## config.mk

```make
export PLATFORM = asap7
export DESIGN_NAME = seq_left_shifter
export DESIGN_NICKNAME = d
export VERILOG_FILES = /design/src/rtl/seq_left_shifter_pkg.sv /design/src/rtl/seq_left_shifter.sv
export SDC_FILE = /design/constraint.sdc
export NUM_CORES = 1
export LEC_CHECK = 0
export ABC_AREA = 1
export BUFFER_PORTS_ARGS = -buffer_cell BUFx2_ASAP7_75t_R
export CAP_MARGIN = 20
export CORE_ASPECT_RATIO = 2
export CORE_UTILIZATION = 53
export CORNER = WC
export CTS_BUF_LIST = BUFx8_ASAP7_75t_R
export CTS_CLUSTER_SIZE = 25
export DETAILED_ROUTE_END_ITERATION = 8
export GPL_TIMING_DRIVEN = 0
export PLACE_DENSITY = 0.83
export SLEW_MARGIN = 5
export SYNTH_ARGS = -nofsm -noshare
export SYNTH_HDL_FRONTEND = slang
export SYNTH_SLANG_ARGS = --single-unit
```

## constraint.sdc

```tcl
# times in ps, capacitances in fF
create_clock -name clk -period 410 [get_ports clk]
set_clock_uncertainty 10 [all_clocks]
set_input_delay 61.5 -clock clk [delete_from_list [all_inputs] [get_ports clk]]
set_output_delay 61.5 -clock clk [all_outputs]
set_load 1 [all_outputs]
```

## src/rtl/seq_left_shifter_pkg.sv

```systemverilog
// Shared definitions for the iterative left shifter: word and shift-amount
// widths plus the controller state encoding.
package seq_left_shifter_pkg;

    localparam int WORD_W  = 32;
    localparam int SHAMT_W = 5;

    // Controller states: waiting, shifting one bit per clock, completion pulse.
    typedef enum logic [1:0] {
        IDLE  = 2'd0,
        SHIFT = 2'd1,
        DONE  = 2'd2
    } state_t;

    // True when the requested amount cannot fit in the counter, meaning every
    // bit of the operand would be shifted out.
    function automatic logic shamt_overflow(input logic [WORD_W-1:0] amount);
        return |amount[WORD_W-1:SHAMT_W];
    endfunction

endpackage

```

## src/rtl/seq_left_shifter.sv

```systemverilog
// Iterative logical left shifter. One bit per clock, zero fill from bit 0.
// The working register doubles as the result output so the final value is
// held in IDLE until the next accepted start.
module seq_left_shifter
    import seq_left_shifter_pkg::*;
(
    input  logic              clk,
    input  logic              rst,
    input  logic              start,
    input  logic [WORD_W-1:0] a,
    input  logic [WORD_W-1:0] b,
    output logic              busy,
    output logic              done,
    output logic [WORD_W-1:0] result,
    output logic              carry_out
);

    state_t               state;
    logic [WORD_W-1:0]    work;
    logic [SHAMT_W-1:0]   count;

    assign result = work;

    // Controller, datapath and registered status flags in one process so the
    // busy/done flags always change on the same edge as the state they mirror.
    // A start is honoured in IDLE and DONE; in SHIFT it is simply not looked at.
    always_ff @(posedge clk or posedge rst) begin
        if (rst) begin
            state     <= IDLE;
            work      <= '0;
            count     <= '0;
            carry_out <= 1'b0;
            busy      <= 1'b0;
            done      <= 1'b0;
        end else begin
            case (state)
                IDLE, DONE: begin
                    if (start) begin
                        count     <= b[SHAMT_W-1:0];
                        carry_out <= 1'b0;
                        if (shamt_overflow(b)) begin
                            work  <= '0;
                            state <= DONE;
                            busy  <= 1'b0;
                            done  <= 1'b1;
                        end else if (b[SHAMT_W-1:0] == '0) begin
                            work  <= a;
                            state <= DONE;
                            busy  <= 1'b0;
                            done  <= 1'b1;
                        end else begin
                            work  <= a;
                            state <= SHIFT;
                            busy  <= 1'b1;
                            done  <= 1'b0;
                        end
                    end else begin
                        state <= IDLE;
                        busy  <= 1'b0;
                        done  <= 1'b0;
                    end
                end

                SHIFT: begin
                    work      <= {work[WORD_W-2:0], 1'b0};
                    carry_out <= work[WORD_W-1];
                    count     <= count - 1'b1;
                    if (count == SHAMT_W'(1)) begin
                        state <= DONE;
                        busy  <= 1'b0;
                        done  <= 1'b1;
                    end
                end

                default: begin
                    state <= IDLE;
                    busy  <= 1'b0;
                    done  <= 1'b0;
                end
            endcase
        end
    end

endmodule

```

Yosys cells after proc, flatten, opt, wreduce, memory -nomap -nowiden
Cells that the tools add are included.
{ "classes": {"n_reduce_logical": 6, "n_eq_ne": 5, "add_sub_neg": 1, "mux": 22} }
{ "op_table": {"columns": ["cell", "n"], "rows": [
  ["$mux 32", 2],
  ["$pmux 32 s2", 1],
  ["$reduce_or 27->1", 1],
  ["$pmux 5 s2", 1],
  ["$mux 1", 9],
  ["$mux 2", 4],
  ["$pmux 1 s2", 3],
  ["$eq 5x1->1 const B", 1],
  ["$logic_not 5->1", 1],
  ["$mux 5", 1],
  ["$sub 5x1->5 const B", 1],
  ["$ne 2x2->1 const B", 2],
  ["$pmux 2 s2", 1],
  ["$eq 2x1->1 const B", 1],
  ["$eq 2x2->1 const B", 1],
  ["$logic_not 2->1", 1],
  ["$reduce_and 2->1", 1],
  ["$reduce_bool 2->1", 1],
  ["$reduce_or 2->1", 1]
]} }
{ "word_totals": {"word_cells": 40, "ff_bits": 42, "in_bits": 67, "output_inout_bits": 35} }

Depth between registers and ports, before layout
Gate-level depths: netlist of run 1.
{ "depth": {"word_depth": 5, "ltp_mapped": 7, "ltp_nobuf": 6} }

Least setup slack after synthesis of run 1
OpenSTA, ideal clock, no wires.
{ "synth_path": {"path_kind": "register to register", "from": "reg, netlist name busy", "to": "reg work[20], in the netlist result[20]", "period_less_slack_ps": 341.3, "slack_ps": 68.7, "t_arrival_ps": 294.2, "n_path_buf": 1, "path_stages_with_launch": 6, "t_required_ps": 362.9, "setup_ps": 37.1, "cell_sequence": "DFFASRHQNx1 AND2x2 NOR2x2 BUFx3 AOI22x1 OAI21x1"} }
{ "synth_rtl": {"columns": ["element", "line_no", "source"], "rows": [
  ["end signal, assigned", "seq_left_shifter.sv:65", "work <= {work[WORD_W-2:0], 1'b0};"],
  ["end, declared", "seq_left_shifter.sv:19", "logic [WORD_W-1:0] work;"]
]} }

==> flow_summary.ini, run 1 <==
[critical_path]
worst_ep_arrival_time_ps = 400
critPathRequiredTime_ps = 436
cp-start-kind = flip-flop
path_class = flip-flop to flip-flop
ff2ff_setup_slack_ps = 36
crit_path_end_kind = flip-flop
cp_max_fo = 10

[synth]
synthDistinctLibCells = 28
yosys_register_bits = 40
ys.warnings.count = 1
ys_seq_area_frac = 0.3938
synth_top_area_cell = DFFASRHQNx1
synth_area_leaders = DFFASRHQNx1 39%, AOI22x1 12%, OAI21x1 10%
yosysTopAreaCellShare = 0.3938
synth_area_per_cell_um2 = 0.1448
syn_inst = 266
syn_area_um2 = 38.51

[route]
first_iter_violations = 16
wl_per_cell_um = 1.558
routed_wl_um = 787
ant_nets = 0
vias = 2839
drtPass1Iterations = 4
vias_per_cell = 5.622
m4_length_um = 92
remaining_drc_errors = 0
wl_m3_um = 431
m2_length_um = 213

[grt]
grt_usage = 0.09181
grt_max_degree = 17
grt.overflow.total = 0
grt_pass1_wl_mm = 1.328
first_global_vias = 3072

[outcome]
status = completed

[sta]
finalCritPeriodShare = 0.9130
layout_min_cycle_time_ps = 374.3
finalSetupViolCount = 0
rsz0062_at_grt = no
finalHoldViolCount = 0
relSlewSlack = 0.7137
setup_tns_ps = 0
max_freq_mhz = 2671
finalMaxSlewViolations = 0
worst_pin_slew_ps = 91.61

[cells_and_area]
fin_nets = 483
fin_area_um2 = 51.77
drive_gt1_frac = 0.3573
fillers = 394
seq_area_um2 = 15.16
syn_to_final_growth_pct = 34.46
multiInputGateArea_um2 = 18.98
n_antenna_cell = 0
final_common_cell = BUFx2
final_cell_mix = 104 x BUFx2, 49 x INVx1, 45 x NAND2x1, 40 x DFFASRHQNx1, 40 x TIEHIx1

[flow_run]
maxCapViolations = 0

[die]
die_area_um2 = 112.8
fp-row-count = 44
fp.dieW_um = 8.027
initial_core_util = 0.5407
die_h_um = 14.05
core_um2 = 71.21
top_level_ports = 102

[clock_network]
cts_root_buffer = BUFx8
cts_buffers = 5
tritoncts = built
clock_latency_ps = 67
cts_resized = 0
cts.htree.levels = 2
clock-sinks = 40
clkTransAtPathRegs_ps = 23
cts_max_path_buffers = 2

[pwr]
p_leak_uw = 0.5745
ir_drop_mv = 1.354
power_density_nw_per_um2 = 3018

[placement]
post-dp-hpwl_um = 663.4
io_buffer_count = 101
routabilityCongestion = 0.5251
place_area_um2 = 50.56

[worst_hold_path]
holdCritPathClass = input port to flip-flop
## cell usage after synthesis (all sizes together)
master / n
AOI21: 2
OR3: 3
OAI21: 34
INV: 49
NOR3: 3
NOR2: 21
DFFASRHQN: 40
AO221: 3
AND2: 4
NAND3: 1
AND3: 3
AO32: 2
NAND2: 50
XOR2: 1
OAI22: 2
AOI22: 32
BUF: 15
TIEHI: 1
## state kept, by name, summed over array words and instances (netlist names)
| signal | flops |
|---|---|
| carry_out | 1 |
| count | 5 |
| state | 1 |
| result | 32 |
| busy | 1 |
## power breakdown
group | internal [µW] | leakage, µW | switching [µW]
Clock | 39.5 | 0.0205 | 28.8
Combinational | 14.0 | 0.479 | 18.7
Sequential | 53.4 | 0.0754 | 1.32
## final cells by class
class	instances	area share
inverter	49	0.04252
clock inverter	2	0.001690
clock buffer	6	0.02028
tie	40	0.03379
tap	88	0.04956
timing repair buffer	104	0.1515
multi-input combinational	161	0.3667
sequential	40	0.2929
buffer	15	0.04112
## worst paths after layout
path	startpoint	endpoint	depth (start not counted)
max	busy$_DFFE_PP0P_	result[23]$_DFFE_PP0P_	5
min	a[29]	result[29]$_DFFE_PP0P_	3
max reg2reg	busy$_DFFE_PP0P_	result[23]$_DFFE_PP0P_	5
min reg2reg	result[0]$_DFFE_PP0P_	result[0]$_DFFE_PP0P_	1
max in group asynchronous	rst	result[8]$_DFFE_PP0P_	4
min in group asynchronous	rst	result[29]$_DFFE_PP0P_	3
## critical path, stage by stage, from the launching register on
cell and delay [ps]:
DFFASRHQNx1 124, AND2x2 62, NOR2x2 39, BUFx3 60, AOI22x1 27, OAI21x1 16
## routing by layer
layer | GRT usage | vias up | part of all wire
M6 | 0 | 0 | 0
M2 | 0.1500 | 1487 | 0.27
M3 | 0.2127 | 183 | 0.55
M1 | - | 1119 | -
M4 | 0.04176 | 50 | 0.12
M5 | 0.04137 | 0 | 0.064
M7 | 0 | - | 0
## metrics by stage
| step | utilization | setup WS [ps] | hold WS [ps] | cells | power, µW |
|---|---|---|---|---|---|
| finish | 0.7271 | 35.68 | 16.19 | 505 | 156.3 |
| global placement | 0.7041 | 40.37 | 73.11 | 494 | 87.66 |
| global route | 0.7271 | 22.46 | 15.01 | 505 | 161.8 |
| detailed placement | 0.7101 | 38.21 | 74.30 | 496 | 89.09 |
| floorplan | - | 68.73 | 58.06 | 305 | 75.09 |
| CTS | 0.7271 | 36.27 | 15.61 | 505 | 157.6 |
## logic make-up after synthesis
logic type	after synthesis	share of synthesized area
flip-flops	40	0.3938
AO/OA/AOI/OAI	75	0.2552
AND/OR/NAND/NOR	85	0.2336
buffers and inverters	64	0.1121
other	1	0.001136
XOR/XNOR	1	0.004165
## repair_timing
action	in CTS	in global routing
setup endpoints to repair	0	0
hold buffers	1	0
setup buffers	0	0
hold endpoints to repair	8	0
Power figures use the tool's default switching activity.
==> run 2, diff against run 1 <==
Clock period 410 ps to 359 ps, I/O delays scaled along.
==> run 2 against run 1 <==
Compared with the run above:
- worst hold slack worse by 7.2 ps
- critical path type is now flip-flop to output port
- sequential share of layout area is 0.41 points lower
- core utilization up 1.0 points
- final area increased by 1.4%
- largest cell class unchanged
- largest power group unchanged
- flip-flop and latch count is the same
==> flow_summary.ini, run 2 (synthesized netlist as in run 1, its figures left out) <==
[outcome]
status = completed

[route]
vias = 2889
vias_per_cell = 5.632
first_iter_violations = 26
routed_wl_um = 791
remaining_drc_errors = 0
wl_per_cell_um = 1.542
ant_nets = 0
drtPass1Iterations = 3

[cells_and_area]
drive_gt1_frac = 0.3694
n_antenna_cell = 0
largest_reg_flops = 32
final_common_cell = BUFx2
fin_nets = 491
final_cells = 513
final_cell_mix = 112 x BUFx2, 49 x INVx1, 45 x NAND2x1, 40 x DFFASRHQNx1, 40 x TIEHIx1
syn_to_final_growth_pct = 36.35

[pwr]
p_leak_uw = 0.5873
power.total_uw = 180.3
ir_drop_mv = 1.550
power_density_nw_per_um2 = 3435

[placement]
dp.cells = 496
post-dp-hpwl_um = 663.4
routabilityCongestion = 0.5251
io_buffer_count = 101

[grt]
grt.overflow.total = 0
grt_usage = 0.09181
grt_pass1_wl_mm = 1.329
grt_max_degree = 17
first_global_vias = 3069

[flow_run]
maxCapViolations = 0

[sta]
finalSetupViolCount = 0
max_freq_mhz = 2884
relSlewSlack = 0.7344
rsz0062_at_grt = no
finalMaxSlewViolations = 0
finalHoldViolCount = 0
finalCritPeriodShare = 0.9658
worst_pin_slew_ps = 84.99
layout_min_cycle_time_ps = 346.7

[clock_network]
clock-sinks = 40
tritoncts = built
cts_buffers = 5
cts.htree.levels = 2
clkTransAtPathRegs_ps = 23
cts_root_buffer = BUFx8
clock_latency_ps = 67
cts_max_path_buffers = 2

[critical_path]
cp-start-kind = flip-flop
crit_path_end_kind = output port
cp_slowest_cell = DFFASRHQNx1
cp_cell_sequence = BUFx2 -> INVx1 -> BUFx2
worst_ep_arrival_time_ps = 283
path_class = flip-flop to output port
cp_common_cell = BUFx2
cpLargestDelayFamily = flip-flops
worst_path_largest_cell_delay_ps = 117
cp_max_fo = 4
cp_num_buf_inv = 3
critPathRequiredTime_ps = 295

[worst_hold_path]
holdCritPathClass = input port to flip-flop

[die]
die_area_um2 = 112.8
fp-row-count = 44
initial_core_util = 0.5407
top_level_ports = 102
fp.dieW_um = 8.027
core_um2 = 71.21
die_h_um = 14.05
## run 2: cell count changes in the layout (fill, tap and decap cells not counted), sizes merged
cell and delta:
BUF +8
## run 2: final timing paths
check,depth (start not counted),slack [ps],startpoint,endpoint
max in group asynchronous,4,238,rst,result[8]$_DFFE_PP0P_
min in group asynchronous,3,16,rst,result[29]$_DFFE_PP0P_
worst min register to register,1,75,result[0]$_DFFE_PP0P_,result[0]$_DFFE_PP0P_
worst min-delay path,3,9,b[4],count[4]$_DFFE_PP0P_
worst max register to register,5,14,busy$_DFFE_PP0P_,result[5]$_DFFE_PP0P_
worst max-delay path,3,12,busy$_DFFE_PP0P_,busy
## run 2: area by class of cell
cell class / count / area (µm²)
tie: 40 / 1.750
timing repair buffer: 112 / 8.427
clock inverter: 2 / 0.08748
sequential: 40 / 15.16
fill: 388 / 18.71
multi-input combinational: 161 / 18.98
tap: 88 / 2.566
inverter: 49 / 2.202
clock buffer: 6 / 1.050
buffer: 15 / 2.274
## run 2: power breakdown
part / internal [µW] / switching [µW] / leakage [µW] / total [µW]
registers: 61.0 / 1.42 / 0.0754 / 62.5
clock network: 45.1 / 33.3 / 0.0205 / 78.4
logic: 17.1 / 21.8 / 0.491 / 39.4
total: 123 / 56.5 / 0.587 / 180
## run 2: timing repair
item	CTS	global route
endpoints found under the setup margin	29	30
setup buffers	1	7
endpoints found under the hold margin	8	0
resized for setup	2	3
hold buffers	1	0
## run 2: metal layers
metal | global-route usage | wire, µm | vias up | share of wire
M1 | - | - | 1135 | -
M3 | 0.2121 | 435 | 170 | 0.55
M6 | 0 | 0 | 0 | 0
M7 | 0 | 0 | - | 0
M5 | 0.04137 | 49 | 0 | 0.062
M2 | 0.1506 | 218 | 1534 | 0.28
M4 | 0.04176 | 86 | 50 | 0.11
## run 2: through the flow
| step | setup TNS [ps] | worst slack, ps | utilization | cell area [µm²] | hold slack (ps) |
|---|---|---|---|---|---|
| final | 0 | 12.27 | 0.7373 | 52.50 | 9.030 |
| after global routing | 0 | 0.4053 | 0.7373 | 52.50 | 7.371 |
| after CTS | -44.99 | -3.226 | 0.7289 | 51.90 | 7.962 |
| after detailed placement | -258.7 | -12.79 | 0.7101 | 50.56 | 66.65 |
| after global placement | -194.1 | -10.63 | 0.7041 | 50.14 | 73.11 |
| after floorplan | 0 | 17.73 | - | 40.21 | 50.41 |
## run 2: worst register-to-register path: cells and delay by family, from the launching register on
kind / cells / stage delay (ps)
simple gates: 2 / 80
flops: 1 / 111
compound gates: 1 / 22
buf+inv: 2 / 91
==> run 3, diff against run 2 <==
==> constraint.sdc (replaced) <==
# times in ps, capacitances in fF
create_clock -name clk -period 359 [get_ports clk]
set_clock_uncertainty 10 [all_clocks]
set_input_delay 17.95 -clock clk [delete_from_list [all_inputs] [get_ports clk]]
set_output_delay 17.95 -clock clk [all_outputs]
set_load 1 [all_outputs]
==> run 3 against run 2 <==
Compared with the run above:
- global-route usage up 0.71 points
- combinational power up 19%
- die area unchanged
- maximum frequency down 1.8%
- cell count up 10%
- highest routed layer unchanged
- total power up 4.1%
- worst setup slack worse by 6.5 ps
- sequential share of layout area down 2.0 points
- critical endpoint is now result[23]$_DFFE_PP0P_
==> flow_summary.ini, run 3 (synthesized netlist as in run 1, its figures left out) <==
[flow_run]
maxCapViolations = 0

[sta]
relSlewSlack = 0.7142
finalMaxSlewViolations = 0
hold_slack_ps = 0.05075
finalCritPeriodShare = 0.9839
worst_pin_slew_ps = 91.45
finalHoldViolCount = 0
finalSetupViolCount = 0
layout_min_cycle_time_ps = 353.2
max_freq_mhz = 2831
rsz0062_at_grt = yes
timing.final.ws_setup_ps = 5.784

[cells_and_area]
final_cell_mix = 163 x BUFx2, 49 x INVx1, 45 x NAND2x1, 40 x DFFASRHQNx1, 40 x TIEHIx1
n_antenna_cell = 0
drive_gt1_frac = 0.4382
largest_reg_flops = 32
final_cells = 565
fin_area_um2 = 56.50
final_common_cell = BUFx2
fin_nets = 543
syn_to_final_growth_pct = 46.72

[placement]
dp.cells = 496
post-dp-hpwl_um = 663.4
place_worst_setup_slack_ps = -12.79
routabilityCongestion = 0.5251
place_area_um2 = 50.56
io_buffer_count = 101

[die]
top_level_ports = 102
core_um2 = 71.21
fp.dieW_um = 8.027
initial_core_util = 0.5407
die_area_um2 = 112.8
fp-row-count = 44
die_h_um = 14.05

[clock_network]
cts_buffers = 5
clock_latency_ps = 67
clock-sinks = 40
cts_max_path_buffers = 2
clkTransAtPathRegs_ps = 23
cts.htree.levels = 2
tritoncts = built
cts_root_buffer = BUFx8

[route]
vias_per_cell = 5.494
wl_m3_um = 494
routed_wl_um = 867
remaining_drc_errors = 0
first_iter_violations = 43
vias = 3104
m4_length_um = 80
ant_nets = 0
wl_per_cell_um = 1.535
m2_length_um = 246
drtPass1Iterations = 3

[critical_path]
crit_path_end_kind = flip-flop
cp_max_fo = 10
critPathRequiredTime_ps = 385
cp-start-kind = flip-flop
path_class = flip-flop to flip-flop
worst_ep_arrival_time_ps = 380

[pwr]
p_leak_uw = 0.6487
power_density_nw_per_um2 = 3322
ir_drop_mv = 1.625

[grt]
grt_usage = 0.09895
grt_max_degree = 17
grt_pass1_wl_mm = 1.439
first_global_vias = 3289
grt.overflow.total = 0

[outcome]
status = completed

[worst_hold_path]
holdCritPathClass = input port to flip-flop
-- run 3: worst paths after layout --
kind / depth (start not counted) / slack (ps) / to / start
max: 5 / 6 / result[23]$_DFFE_PP0P_ / busy$_DFFE_PP0P_
min: 4 / 0.05 / result[4]$_DFFE_PP0P_ / a[4]
max reg2reg: 5 / 6 / result[23]$_DFFE_PP0P_ / busy$_DFFE_PP0P_
min reg2reg: 1 / 75 / result[0]$_DFFE_PP0P_ / result[0]$_DFFE_PP0P_
max in group asynchronous: 5 / 245 / result[7]$_DFFE_PP0P_ / rst
min in group asynchronous: 4 / 9 / result[29]$_DFFE_PP0P_ / rst
-- run 3: area by class of cell --
type                       instances  area, µm²
multi-input combinational        161      19.14
sequential                        40      15.16
fill                             347      14.71
timing repair buffer             164      12.26
tap                               88      2.566
buffer                            15      2.274
inverter                          49      2.202
tie                               40      1.750
clock buffer                       6      1.050
clock inverter                     2    0.08748
-- run 3: power by group --
part           total [µW]  switching, µW  internal (µW)  leakage, µW
clock network        78.4           33.2           45.1       0.0205
registers            62.5           1.45           61.0       0.0754
logic                46.8           23.8           22.4        0.553
total                 188           58.5            129        0.649
-- run 3: per-stage QoR --
stage / setup TNS (ps) / utilization / total power, µW
6_report: 0 / 0.7934 / 187.7
5_1_grt: -88.08 / 0.7934 / 193.1
4_1_cts: -44.99 / 0.7801 / 187.2
3_5_place_dp: -258.7 / 0.7101 / 101.7
3_3_place_gp: -194.1 / 0.7041 / 100.0
2_1_floorplan: 0 / - / 85.70
-- run 3: worst max-delay path: stages (launching register included) --
cell and delay [ps]:
DFFASRHQNx1 118, NOR2x2 51, NOR2x2 49, BUFx6f 50
AOI22x1 23, OAI21x1 16
-- run 3: repair_timing --
action                                  4_1_cts  5_1_grt
resized for setup                             2        6
setup buffers                                 1        8
cloned                                        0        1
hold buffers                                 51        0
hold endpoints to repair                     44        0
pin swaps                                     0        2
endpoints found under the setup margin       29       31
-- run 3: routing by layer --
metal,vias to the layer above,track usage,share of wire
M3,176,0.2365,0.57
M1,1239,-,-
M4,52,0.03600,0.092
M7,-,0,0
M6,0,0,0
M5,0,0.03761,0.051
M2,1637,0.1673,0.28
